**src/rtl/decereal_pkg.sv**
```systemverilog
// Shared types and constants for the decereal serial receiver.
// The PARITY state is only reachable when DECEREAL_PARITY_EN is defined.
package decereal_pkg;

    typedef enum logic [2:0] {
        IDLE,
        START,
        DATA,
        PARITY,
        STOP
    } state_e;

    localparam logic IDLE_LEVEL  = 1'b1;
    localparam logic START_LEVEL = 1'b0;
    localparam int   DATA_BITS   = 8;

endpackage

```
**src/rtl/decereal_byte_fifo.sv**
```systemverilog
// Synchronous first-word-fall-through byte FIFO.
// Push while full is accepted only when a pop frees a slot in the same cycle.
module byte_fifo
    import decereal_pkg::*;
#(
    parameter int DEPTH = 4
) (
    input  logic                 sysclk,
    input  logic                 reset,
    input  logic                 push,
    input  logic [DATA_BITS-1:0] din,
    input  logic                 pop,
    output logic [DATA_BITS-1:0] dout,
    output logic                 empty,
    output logic                 full
);

    localparam int AW = $clog2(DEPTH);

    logic [DATA_BITS-1:0] mem_q [DEPTH];
    logic [AW-1:0]        wr_q, wr_d;
    logic [AW-1:0]        rd_q, rd_d;
    logic [AW:0]          cnt_q, cnt_d;
    logic                 do_push, do_pop;

    always_comb begin
        empty   = (cnt_q == '0);
        full    = (cnt_q == (AW+1)'(DEPTH));
        do_pop  = pop && !empty;
        do_push = push && (!full || do_pop);
        wr_d    = wr_q + AW'(do_push);
        rd_d    = rd_q + AW'(do_pop);
        cnt_d   = cnt_q + (AW+1)'(do_push) - (AW+1)'(do_pop);
        dout    = empty ? '0 : mem_q[rd_q];
    end

    always_ff @(posedge sysclk) begin
        if (reset) begin
            wr_q  <= '0;
            rd_q  <= '0;
            cnt_q <= '0;
        end else begin
            wr_q  <= wr_d;
            rd_q  <= rd_d;
            cnt_q <= cnt_d;
        end
    end

    always_ff @(posedge sysclk) begin
        if (do_push) begin
            mem_q[wr_q] <= din;
        end
    end

endmodule

```
**src/rtl/decereal.sv**
```systemverilog
// Serial byte receiver with a FWFT output FIFO.
// Define DECEREAL_PARITY_EN to expect an even-parity bit before the stop bit.
module decereal
    import decereal_pkg::*;
#(
    parameter int CLKS_PER_BIT = 16,
    parameter int FIFO_DEPTH   = 4
) (
    input  logic                 sysclk,
    input  logic                 reset,
    input  logic                 serialIn,
    input  logic                 rd,
    output logic [DATA_BITS-1:0] data,
    output logic                 empty,
    output logic                 full,
    output logic                 busy,
    output logic                 frame_err,
    output logic                 overrun
);

    localparam int            CW   = $clog2(CLKS_PER_BIT);
    localparam logic [CW-1:0] HALF = CW'(CLKS_PER_BIT / 2 - 1);
    localparam logic [CW-1:0] LAST = CW'(CLKS_PER_BIT - 1);

    state_e               state_q;
    logic [CW-1:0]        cnt_q;
    logic [2:0]           idx_q;
    logic [DATA_BITS-1:0] shreg_q;
    logic [1:0]           sync_q;
    logic                 rx_s;
    logic                 rx_prev_q;
    logic                 frame_err_q;
    logic                 overrun_q;
    logic                 stop_hit;
    logic                 par_ok;
    logic                 push;
`ifdef DECEREAL_PARITY_EN
    logic                 par_q;
`endif

    assign rx_s = sync_q[1];

    always_comb begin
        stop_hit = (state_q == STOP) && (cnt_q == LAST);
`ifdef DECEREAL_PARITY_EN
        par_ok   = ~^{shreg_q, par_q};
`else
        par_ok   = 1'b1;
`endif
        push     = stop_hit && (rx_s == IDLE_LEVEL) && par_ok;
    end

    always_ff @(posedge sysclk) begin
        if (reset) begin
            sync_q      <= '1;
            rx_prev_q   <= IDLE_LEVEL;
            state_q     <= IDLE;
            cnt_q       <= '0;
            idx_q       <= '0;
            shreg_q     <= '0;
            frame_err_q <= 1'b0;
            overrun_q   <= 1'b0;
`ifdef DECEREAL_PARITY_EN
            par_q       <= 1'b0;
`endif
        end else begin
            sync_q      <= {sync_q[0], serialIn};
            rx_prev_q   <= rx_s;
            frame_err_q <= 1'b0;
            overrun_q   <= 1'b0;
            cnt_q       <= cnt_q + 1'b1;
            unique case (state_q)
                IDLE: begin
                    cnt_q <= '0;
                    if (rx_prev_q == IDLE_LEVEL && rx_s == START_LEVEL)
                        state_q <= START;
                end
                START: begin
                    if (cnt_q == HALF) begin
                        cnt_q   <= '0;
                        idx_q   <= '0;
                        state_q <= (rx_s == START_LEVEL) ? DATA : IDLE;
                    end
                end
                DATA: begin
                    if (cnt_q == LAST) begin
                        cnt_q          <= '0;
                        shreg_q[idx_q] <= rx_s;
                        idx_q          <= idx_q + 1'b1;
                        if (idx_q == 3'(DATA_BITS - 1))
`ifdef DECEREAL_PARITY_EN
                            state_q <= PARITY;
`else
                            state_q <= STOP;
`endif
                    end
                end
`ifdef DECEREAL_PARITY_EN
                PARITY: begin
                    if (cnt_q == LAST) begin
                        cnt_q   <= '0;
                        par_q   <= rx_s;
                        state_q <= STOP;
                    end
                end
`endif
                STOP: begin
                    // Leave at mid-stop so a start edge in its second half is seen.
                    if (cnt_q == LAST) begin
                        cnt_q       <= '0;
                        state_q     <= IDLE;
                        frame_err_q <= (rx_s != IDLE_LEVEL) || !par_ok;
                        overrun_q   <= push && full && !rd;
                    end
                end
                default: state_q <= IDLE;
            endcase
        end
    end

    assign busy      = (state_q != IDLE);
    assign frame_err = frame_err_q;
    assign overrun   = overrun_q;

    byte_fifo #(
        .DEPTH (FIFO_DEPTH)
    ) u_fifo (
        .sysclk (sysclk),
        .reset  (reset),
        .push   (push),
        .din    (shreg_q),
        .pop    (rd),
        .dout   (data),
        .empty  (empty),
        .full   (full)
    );

endmodule

```
**config.mk**
```make
export PLATFORM = ihp-sg13g2
export DESIGN_NAME = decereal
export DESIGN_NICKNAME = d
export VERILOG_FILES = /design/src/rtl/decereal_pkg.sv /design/src/rtl/decereal_byte_fifo.sv /design/src/rtl/decereal.sv
export SDC_FILE = /design/constraint.sdc
export NUM_CORES = 1
export LEC_CHECK = 0
export BUFFER_PORTS_ARGS = -buffer_cell sg13g2_buf_1
export CAP_MARGIN = 20
export CELL_PAD_IN_SITES_DETAIL_PLACEMENT = 1
export CELL_PAD_IN_SITES_GLOBAL_PLACEMENT = 2
export CORE_UTILIZATION = 44
export CTS_CLUSTER_SIZE = 8
export DETAILED_ROUTE_END_ITERATION = 10
export PLACE_DENSITY = 0.93
export SLEW_MARGIN = 40
export SYNTH_ARGS = -nofsm -noshare
export SYNTH_HDL_FRONTEND = slang
export SYNTH_SLANG_ARGS = --single-unit
```
**constraint.sdc**
```tcl
create_clock -name sysclk -period 2.16 [get_ports sysclk]
set_clock_uncertainty 0.1 [all_clocks]
set_input_delay 0 -clock sysclk [delete_from_list [all_inputs] [get_ports sysclk]]
set_output_delay 0 -clock sysclk [all_outputs]
set_load 0.02 [all_outputs]
```
## Word level (Yosys, flattened, before mapping)

Memory sizes are Yosys's and may differ from the RTL's. A register that Yosys moved wholly into a read port is not among the register bits.
Cells that the tools add are included.

- RAM bits: 32
- Memories: 1
- Input bits: 4
- Bits in registers: 30
- Logic and storage cells: 76
- Output and inout port bits: 13

Memories:

| memory | depth | width | read ports | clocked after memory_dff | write ports | RTL line | RTL |
|---|---|---|---|---|---|---|---|
| u_fifo.mem_q | 4 | 8 | 1 | 1 | 1 | decereal_byte_fifo.sv:20 | `logic [DATA_BITS-1:0] mem_q [DEPTH];` |

- Order comparisons: 2
- Bitwise logic cells: 3
- Equal/unequal tests: 12
- Add/subtract/negate cells: 6
- Mux-type cells: 20
- Reductions and logical operators: 21

Operators by type and width:

| kind | count |
|---|---|
| 3-bit two-way mux | 7 |
| 3-bit one-hot mux with 4 select lines | 1 |
| 4-bit one-hot mux with 3 select lines | 1 |
| 3-bit == test, second input constant | 3 |
| 8-bit bitwise mux | 1 |
| 1-bit logical AND | 8 |
| 4-bit two-way mux | 2 |
| 8-bit two-way mux | 1 |
| 2-bit != test, second input constant | 4 |
| 3-bit logical NOT | 2 |
| 3-bit one-hot mux with 2 select lines | 1 |
| 5-bit AND reduction | 1 |
| 2-bit by 1-bit adder with 2-bit output | 2 |
| 4-bit by 1-bit adder with 4-bit output, second input constant | 1 |
| 4-bit by 3-bit == test with 1-bit output, second input constant | 1 |
| 4-bit == test, second input constant | 1 |
| 3-bit by 4-bit less-than comparator with 1-bit output, second input constant | 1 |
| 2-bit two-way mux | 2 |
| 3-bit by 1-bit adder with 3-bit output | 1 |
| 3-bit by 1-bit adder with 3-bit output, second input constant | 1 |
| 1-bit demux with 3-bit select | 1 |
| 3-bit by 1-bit == test with 1-bit output, second input constant | 1 |
| 3-bit by 2-bit == test with 1-bit output, second input constant | 1 |
| 3-bit by 1-bit >= comparator with 1-bit output, second input constant | 1 |
| other kinds (12) | 18 |

## Depth between registers and ports, before layout

Gate-level depths: netlist of the first run.

- Depth after elaboration: 7
- Mapped depth: 7
- Depth with buffers taken out: 5

## Modules after synthesis

From an unflattened synthesis of the first run, not the netlist that was laid out.

- Cell total of the unflattened synthesis: 256
- Area total of the unflattened synthesis: 5466.6 um^2

By module, submodules not included:

| module | cells an instance | area an instance (um^2) | sequential area each (um^2) | times used |
|---|---|---|---|---|
| byte_fifo | 139 | 3400.1 | 1910.6 | 1 |
| decereal | 117 | 2066.5 | 1126.7 | 1 |

## Least setup slack after synthesis of the first run

No wires, ideal clock.

- Kind: register to register
- From: register cnt_q[3]
- To: memory u_fifo.mem_q[0][1]
- Setup slack: 0.554 ns
- Path buffers: 1
- Stages on the path, launching flop included: 7
- Data required time: 1.938 ns
- Clock period less this slack: 1.606 ns
- Data arrival time: 1.384 ns
- Library setup time: 0.122 ns
- Path through: dfrbpq_1 -> buf_8 -> nand4_1 -> nor3_2 -> nand3_1 -> nor3_2 -> mux2_1

- Cells in the longest elaborated chain, start to end: 6

Ends and longest elaborated chain:

| element | RTL line | RTL |
|---|---|---|
| start: declaration | decereal.sv:26 | `logic [CW-1:0] cnt_q;` |
| start signal: assignment | decereal.sv:71 | `cnt_q <= cnt_q + 1'b1;` |
| 4-bit == test | decereal.sv:44 | `stop_hit = (state_q == STOP) && (cnt_q == LAST);` |
| 1-bit logical AND | decereal.sv:44 |  |
| 1-bit logical AND | decereal.sv:50 | `push = stop_hit && (rx_s == IDLE_LEVEL) && par_ok;` |
| 1-bit logical AND | decereal_byte_fifo.sv:30 | `do_push = push && (!full \|\| do_pop);` |
| 1-bit two-way mux | decereal_byte_fifo.sv:50 | `if (do_push) begin` |
| 1-bit two-way mux (not written as such) | decereal_byte_fifo.sv:51 | `mem_q[wr_q] <= din;` |
| end: declaration | decereal_byte_fifo.sv:20 |  |

Every way passes these cells.

## Final worst setup path of the first run

- From: register cnt_q[3]
- To: memory u_fifo.mem_q[0][4]

The elaborated chain is that of the path after synthesis.

==> results of run 1 <==
layout by cell type, fill, tap and decap left out, types with 3 or more instances in the layout:
master         Yosys  final
nand2_1            7      7
nand4_1            4      4
buf_1             12     30
nor2_1            12     12
or2_1              4      4
a21oi_1           12     12
buf_8              1     16
nand2b_1           7      7
dfrbpq_1          62     62
nor3_2             3      3
o21ai_1           10     10
nand3_1            9      9
xor2_1             3      3
tiehi              1     62
mux2_1            38     38
nor3_1             9      9
nor2b_1           16     16
nor4_1             5      5
xnor2_1            4      4
dlygate4sd3_1      0      4
inv_1             13     15
nand3b_1           5      5
mux4_1             8      8
or3_1              3      3
sequential cells by signal, indices dropped and copies added, names as in the netlist:
register	flops
u_fifo.mem_q	32
shreg_q	8
cnt_q	4
idx_q	3
state_q	3
u_fifo.cnt_q	3
sync_q	2
u_fifo.rd_q	2
u_fifo.wr_q	2
frame_err	1
overrun	1
rx_prev_q	1
path summary, 6_finish.rpt:
kind / start / cells after the start / end / slack (ps)
setup / recovery: cnt_q[3] / 5 / u_fifo.mem_q[0][4] / 450
hold reg to reg: sync_q[0] / 1 / sync_q[1] / 180
setup reg to reg: cnt_q[3] / 5 / u_fifo.mem_q[0][4] / 450
hold / removal: reset / 3 / idx_q[1] / 150
what timing repair did:
action / in CTS / in global routing
setup buffers: 0 / 0
endpoints found under the hold margin: 20 / 0
hold buffers: 4 / 0
worst max-delay path, delay by kind of cell, from the launching register on:
family / cells / cell delay [ps]
DFF: 1 / 260
muxes: 1 / 240
and+or+nand+nor: 4 / 990
logic make-up (layout without fill, tap and decap cells):
group	after synthesis	count (layout)	share of synthesized area [%]
buf+inv	27	66	3.53
compound gates	25	25	4.37
flops	62	62	56.3
other cells	1	62	0.134
simple gates	87	87	15.4
xor+xnor	7	7	1.88
mux	46	46	18.4
power groups by stage:
stage	combinational [mW]	clock (mW)	sequential, mW
after CTS	0.0322	0.902	1.55
after floorplan	0.0213	0	1.57
final	0.0340	0.880	1.55
after global placement	0.0278	0	1.57
after global routing	0.0400	0.952	1.55
after detailed placement	0.0279	0	1.57
cell type report:
class,instances,area [um^2]
Clock buffer,17,392
Clock inverter,2,10.9
Fill cell,732,5280
Inverter,13,70.8
Multi-Input combinational cell,165,2160
Sequential cell,62,3040
Tie cell,62,450
Timing Repair Buffer,34,283
stage by stage:
step | worst slack [ps] | hold WS (ps) | total power, mW
2_1_floorplan | 554 | 5.17 | 1.59
5_1_grt | 341 | 164 | 2.54
4_1_cts | 453 | 150 | 2.49
6_report | 455 | 153 | 2.47
3_3_place_gp | 533 | 78.5 | 1.60
3_5_place_dp | 481 | 81.3 | 1.60
routing by layer:
layer	vias up	GRT usage, %	wire length, um
Metal5	-	0	0
Metal4	0	0	57
Metal3	16	9.27	3550
Metal2	878	14.7	4590
Metal1	1087	-	-
==> results by group, run 1 <==
Die
  • Die width: 146 um
  • # IOs: 17
  • Core Box Area: 11700 um^2
  • Rows: 28
  • Tap cells: 0
  • Die height: approximately 150 um
  • Die ar.: approximately 21000 um^2
  • Effective utilization at floorplan: a little under half

Timing
  • Slew margin rel.: 85.2%
  • Slew @ Worst Pin: about 370 ps
  • Hold Fails Final Rpt: 0
  • Period Utilization, post-route: 79.0%
  • Max-fanout violation count: 1
  • Final setup violation count: 0
  • Fin. max-slew vios: 0
  • TNS Setup: 0 ps
  • Highest clock rate: 586 MHz
  • RSZ-0062 raised after global routing: no
  • Tmin final: roughly 1700 ps

CTS
  • Root Buffer: buf_4
  • CTS buffer count: 17
  • TritonCTS clock tree: built
  • Clk slew on worst S/H paths: roughly 30 ps
  • CTS Sinks: 62
  • Latest clock arrival within the worst-skew pair: 330 ps
  • Post-CTS resize count: 0
  • Clk buf depth: 2
  • Htree depth: 4

Cells and area
  • Area growth syn-to-layout: 18.7%
  • Antenna diodes: 0
  • Fin nets: 359
  • Fin area: 6410 um^2
  • Non-filler instance count after layout: 355
  • Final Util: 54.8%
  • Share of cells above drive strength 1: 5.92%

Synthesis
  • Synth Cell Area: 5400 um^2
  • Ys flop type: dfrbpq_1
  • Synth Instances: 255
  • Avg Cell Area, Syn: around 21 um^2
  • Leading area contributor after synthesis: dfrbpq_1
  • Commonest cells in the netlist: dfrbpq_1 (62), mux2_1 (38), nor2b_1 (16), inv_1 (13)
  • #FFs+latches synth: 62
  • Seq/Total Area, Yosys: 56.3%
  • Share of the synthesized area in the top cell type: a little under three fifths
  • Top cells by area, synth: dfrbpq_1 (56%), mux2_1 (13%), mux4_1 (5.6%)
  • Count leader, synth: dfrbpq_1
  • Synth Warn #: 1
  • Distinct cells, synth: 29

Flow run
  • MaxCap Viol Count: 0

Route
  • Post-Route WL: 8.20 mm
  • Initial drt markers: 83
  • Vias: 1981
  • Vias per cell: 5.58
  • WL/cell: 23.1 um
  • DR pass1 iterations: 4
  • Post-DRT Antenna Nets: 0
  • DRC Markers: 0

Placement
  • GP Congestion: 0.453
  • Dpl hpwl: 6.08 mm
  • Dpl cells: 332
  • Dpl cell area: slightly below 6000 um^2
  • I/O Buffers: 16

Pwr
  • Power Dens Cells: 385 nW/um^2
  • Net Sw Frac: 14.0%
  • Sequential Power Share: 63.0%
  • Leakage power: approximately 330 nW
  • Peak supply drop: 4.89 mV
  • Clk pwr share: 35.7%
  • P_int: roughly 2.1 mW
  • Sw Pwr: 346 uW
  • Comb pwr share: roughly 1.4%

Global routing
  • Congestion Overflow GR: 0
  • Number of global-route vias before repair: 2211
  • Largest net degree at the start of global routing: 17
  • First-pass GRT wire length: 13.8 mm
  • Total GRT Usage: 5.82%
  • Initial antenna violation count: 0

Outcome
  • Failing checks: fanout limit
  • Run status: finished, violations left

Critical path
  • Worst Setup Path Type: flip-flop to flip-flop
  • Kind of end point of the critical path: flip-flop
  • Crit path top cell by count: nor3_2
  • CP cell instances: nand4_1 -> nor3_2 -> nand3_1 -> nor3_2 -> mux2_1
  • Critical Path RT: between 2000 and 2500 ps
  • WP data arrival: 1820 ps
  • CP startpoint kind: flip-flop
  • Worst-path cell with the longest stage delay: nor3_2
  • CP peak stage delay: 360 ps
  • Crit Path Max Fanout: 8

Min path
  • Worst hold path class: input port to flip-flop
Note: power is estimated with default switching activity, not from simulation.
==> run 2, diff against run 1 <==
- ABC_AREA: default -> 1
- CORE_UTILIZATION: 44 -> 40
- PLACE_DENSITY: 0.93 -> 0.92
- clock period: 2.16 -> 1.7 ns (I/O delays scaled with it)
==> results by group, run 2 <==
Outcome
  • Run status: finished, violations left
  • Failing checks: fanout limit

Die
  • # IOs: 17
  • Effective utilization at floorplan: 41.1%
  • Die width: 151 um
  • Tap cells: 0
  • Die ar.: 22700 um^2
  • Core Box Area: 13100 um^2
  • Rows: 30
  • Die height: around 150 um

Pwr
  • Leakage power: 390 nW
  • P_int: 2.87 mW
  • Comb pwr share: 11.6%
  • Power consumption: 3.58 mW
  • Net Sw Frac: 19.8%
  • Power Dens Cells: 552 nW/um^2
  • Peak supply drop: 12.2 mV
  • Clk pwr share: 31.1%
  • Sequential Power Share: 57.2%
  • Sw Pwr: just over 700 uW

Global routing
  • Total GRT Usage: 5.98%
  • Largest net degree at the start of global routing: 17
  • Number of global-route vias before repair: 2476
  • First-pass GRT wire length: 14.9 mm
  • Initial antenna violation count: 0
  • Congestion Overflow GR: 0

Cells and area
  • Largest registers: u_fifo.mem_q (32), shreg_q (8), cnt_q (4)
  • Share of cells above drive strength 1: 6.56%
  • Reg with most FFs: u_fifo.mem_q
  • Fin nets: 461
  • Area growth syn-to-layout: 20.9%
  • Commonest non-fill, non-tap cells in the layout: dfrbpq_1 (62), tiehi (62), o21ai_1 (58)
  • Filler cells: 926
  • Fin area: between 6000 and 7000 um^2
  • Antenna diodes: 0
  • Number of flip-flops in the largest register: 32

Timing
  • Final setup violation count: 0
  • Slew @ Worst Pin: between 200 and 250 ps
  • Setup ws final: 159 ps
  • Period Utilization, post-route: 90.6%
  • Hold Fails Final Rpt: 0
  • Fin Hold WS: 96.5 ps
  • TNS Setup: 0 ps
  • Slew margin rel.: 91.1%
  • Tmin final: 1540 ps
  • Max-fanout violation count: 1
  • Fin. max-slew vios: 0
  • Highest clock rate: 649 MHz

Route
  • WL/cell: 20.0 um
  • Vias: 2392
  • Post-Route WL: 9.16 mm
  • Vias per cell: about 5.2
  • DRC Markers: 0
  • Initial drt markers: 96
  • DR pass1 iterations: 4
  • Post-DRT Antenna Nets: 0
  • Metal4 Routed Length: 62 um
  • Metal3 routed WL: around 3.7 mm
  • DRT Metal2 WL: between 5 and 6 mm

Flow run
  • MaxCap Viol Count: 0

CTS
  • Root Buffer: buf_4
  • Latest clock arrival within the worst-skew pair: 330 ps
  • Clk slew on worst S/H paths: 30 ps
  • Clk buf depth: 2
  • TritonCTS clock tree: built
  • CTS buffer count: 17
  • Htree depth: 4
  • CTS Sinks: 62

Critical path
  • Worst r2r path cells: 8
  • CP startpoint kind: flip-flop
  • Kind of end point of the critical path: flip-flop
  • Crit Path Max Fanout: 8
  • CP peak stage delay: roughly 210 ps
  • Crit path depth: 8
  • CP cell instances: nand2_2 -> nor3_2 -> nand3_1 -> nor2b_2 -> nor2b_2 -> nand2_2 -> buf_1 -> o21ai_1
  • WP data arrival: 1620 ps
  • Worst Setup Path Type: flip-flop to flip-flop
  • Worst-path cell with the longest stage delay: dfrbpq_1
  • Critical Path RT: 1780 ps
  • Crit path max-delay family: simple AND/OR/NAND/NOR gates
  • Worst Path Buf+Inv: 1

Placement
  • GP Congestion: approximately 0.44
  • Dpl hpwl: roughly 7.0 mm
  • Dpl ws: 194 ps
  • Dpl cell area: 5950 um^2
  • I/O Buffers: 16

Min path
  • Hold path depth: 3
  • Worst hold path class: input port to flip-flop

Synthesis
  • Leading area contributor after synthesis: dfrbpq_1
  • Distinct cells, synth: 25
  • Ys flop type: dfrbpq_1
  • Commonest cells in the netlist: dfrbpq_1 (62), o21ai_1 (58), nand2_1 (45), inv_1 (41), a21oi_1 (35)
  • Share of the synthesized area in the top cell type: ~57%
  • Top cells by area, synth: dfrbpq_1 (57%), o21ai_1 (9.8%), nand2_1 (6.1%)
  • Synth Warn #: 1
  • Synth Cell Area: ~5400 um^2
  • Avg Cell Area, Syn: 15.8 um^2
  • Seq/Total Area, Yosys: 56.6%
  • #FFs+latches synth: 62
  • Synth Instances: 340
  • Count leader, synth: dfrbpq_1
-- run 2: cell count changes in the layout (fill, tap and decap cells not counted), moves of 8 or more --
| cell | previous run | this run |
|---|---|---|
| a21oi_1 | 12 | 35 |
| buf_1 | 30 | 43 |
| inv_1 | 15 | 43 |
| mux2_1 | 38 | 0 |
| mux4_1 | 8 | 0 |
| nand2_1 | 7 | 45 |
| nand2b_1 | 7 | 20 |
| nand3_1 | 9 | 21 |
| nor2b_1 | 16 | 2 |
| o21ai_1 | 10 | 58 |
-- run 2: logic make-up (layout without fill, tap and decap cells) --
family                    Yosys count  in the layout  share of synthesized area (%)
other                               1             62                          0.135
xor gates and xnor gates            2              2                          0.541
AOI/OAI and AO/OA                  93             93                           15.7
DFF                                62             62                           56.6
and+or+nand+nor                   129            129                           20.5
buffers and inverters              53            109                           6.50
-- run 2: final timing paths --
check | start | endpoint | slack, ps
worst max register to register | cnt_q[0] | u_fifo.mem_q[0][4] | 160
worst min register to register | sync_q[0] | sync_q[1] | 170
worst min-delay path | serialIn | sync_q[0] | 100
worst max-delay path | cnt_q[0] | u_fifo.mem_q[0][4] | 160
-- run 2: worst reg2reg max path, stage delays in order, from the launching register on --
cell and delay [ps]:
dfrbpq_1 210, nand2_2 70, nor3_2 150, nand3_1 170, nor2b_2 130, nor2b_2 160, nand2_2 90, buf_1 160
o21ai_1 150
-- run 2: area by class of cell --
cell class,instances,area [um^2],area share (%)
clock buffer,17,392,6.04
clock inverter,2,10.9,0.168
inverter,42,230,3.55
multi-input combinational,224,1980,30.5
sequential,62,3040,46.8
tie,62,450,6.94
timing repair buffer,48,386,5.96
-- run 2: power groups by stage --
stage | registers [mW] | logic, mW | clock network (mW)
after detailed placement | 2.07 | 0.411 | 0
after global placement | 2.07 | 0.404 | 0
final | 2.05 | 0.417 | 1.11
after floorplan | 2.06 | 0.293 | 0
after global routing | 2.05 | 0.470 | 1.21
after CTS | 2.05 | 0.418 | 1.14
-- run 2: layer usage --
metal | global-route usage (%) | part of all wire, %
Metal2 | 15.6 | 58
Metal3 | 9.04 | 41
Metal5 | 0 | 0
Metal4 | 0 | 0.68
-- run 2: per-stage QoR --
stage	utilization, %	cells
after floorplan	-	401
after global placement	45.6	426
after detailed placement	45.6	426
after CTS	49.1	449
after global routing	49.6	457
final	49.6	457
-- run 2: timing repair --
action                     CTS  global route
setup endpoints to repair    0            13
setup buffers                0             8
hold endpoints to repair    17             0
hold buffers                 4             0
resized for setup            0             1
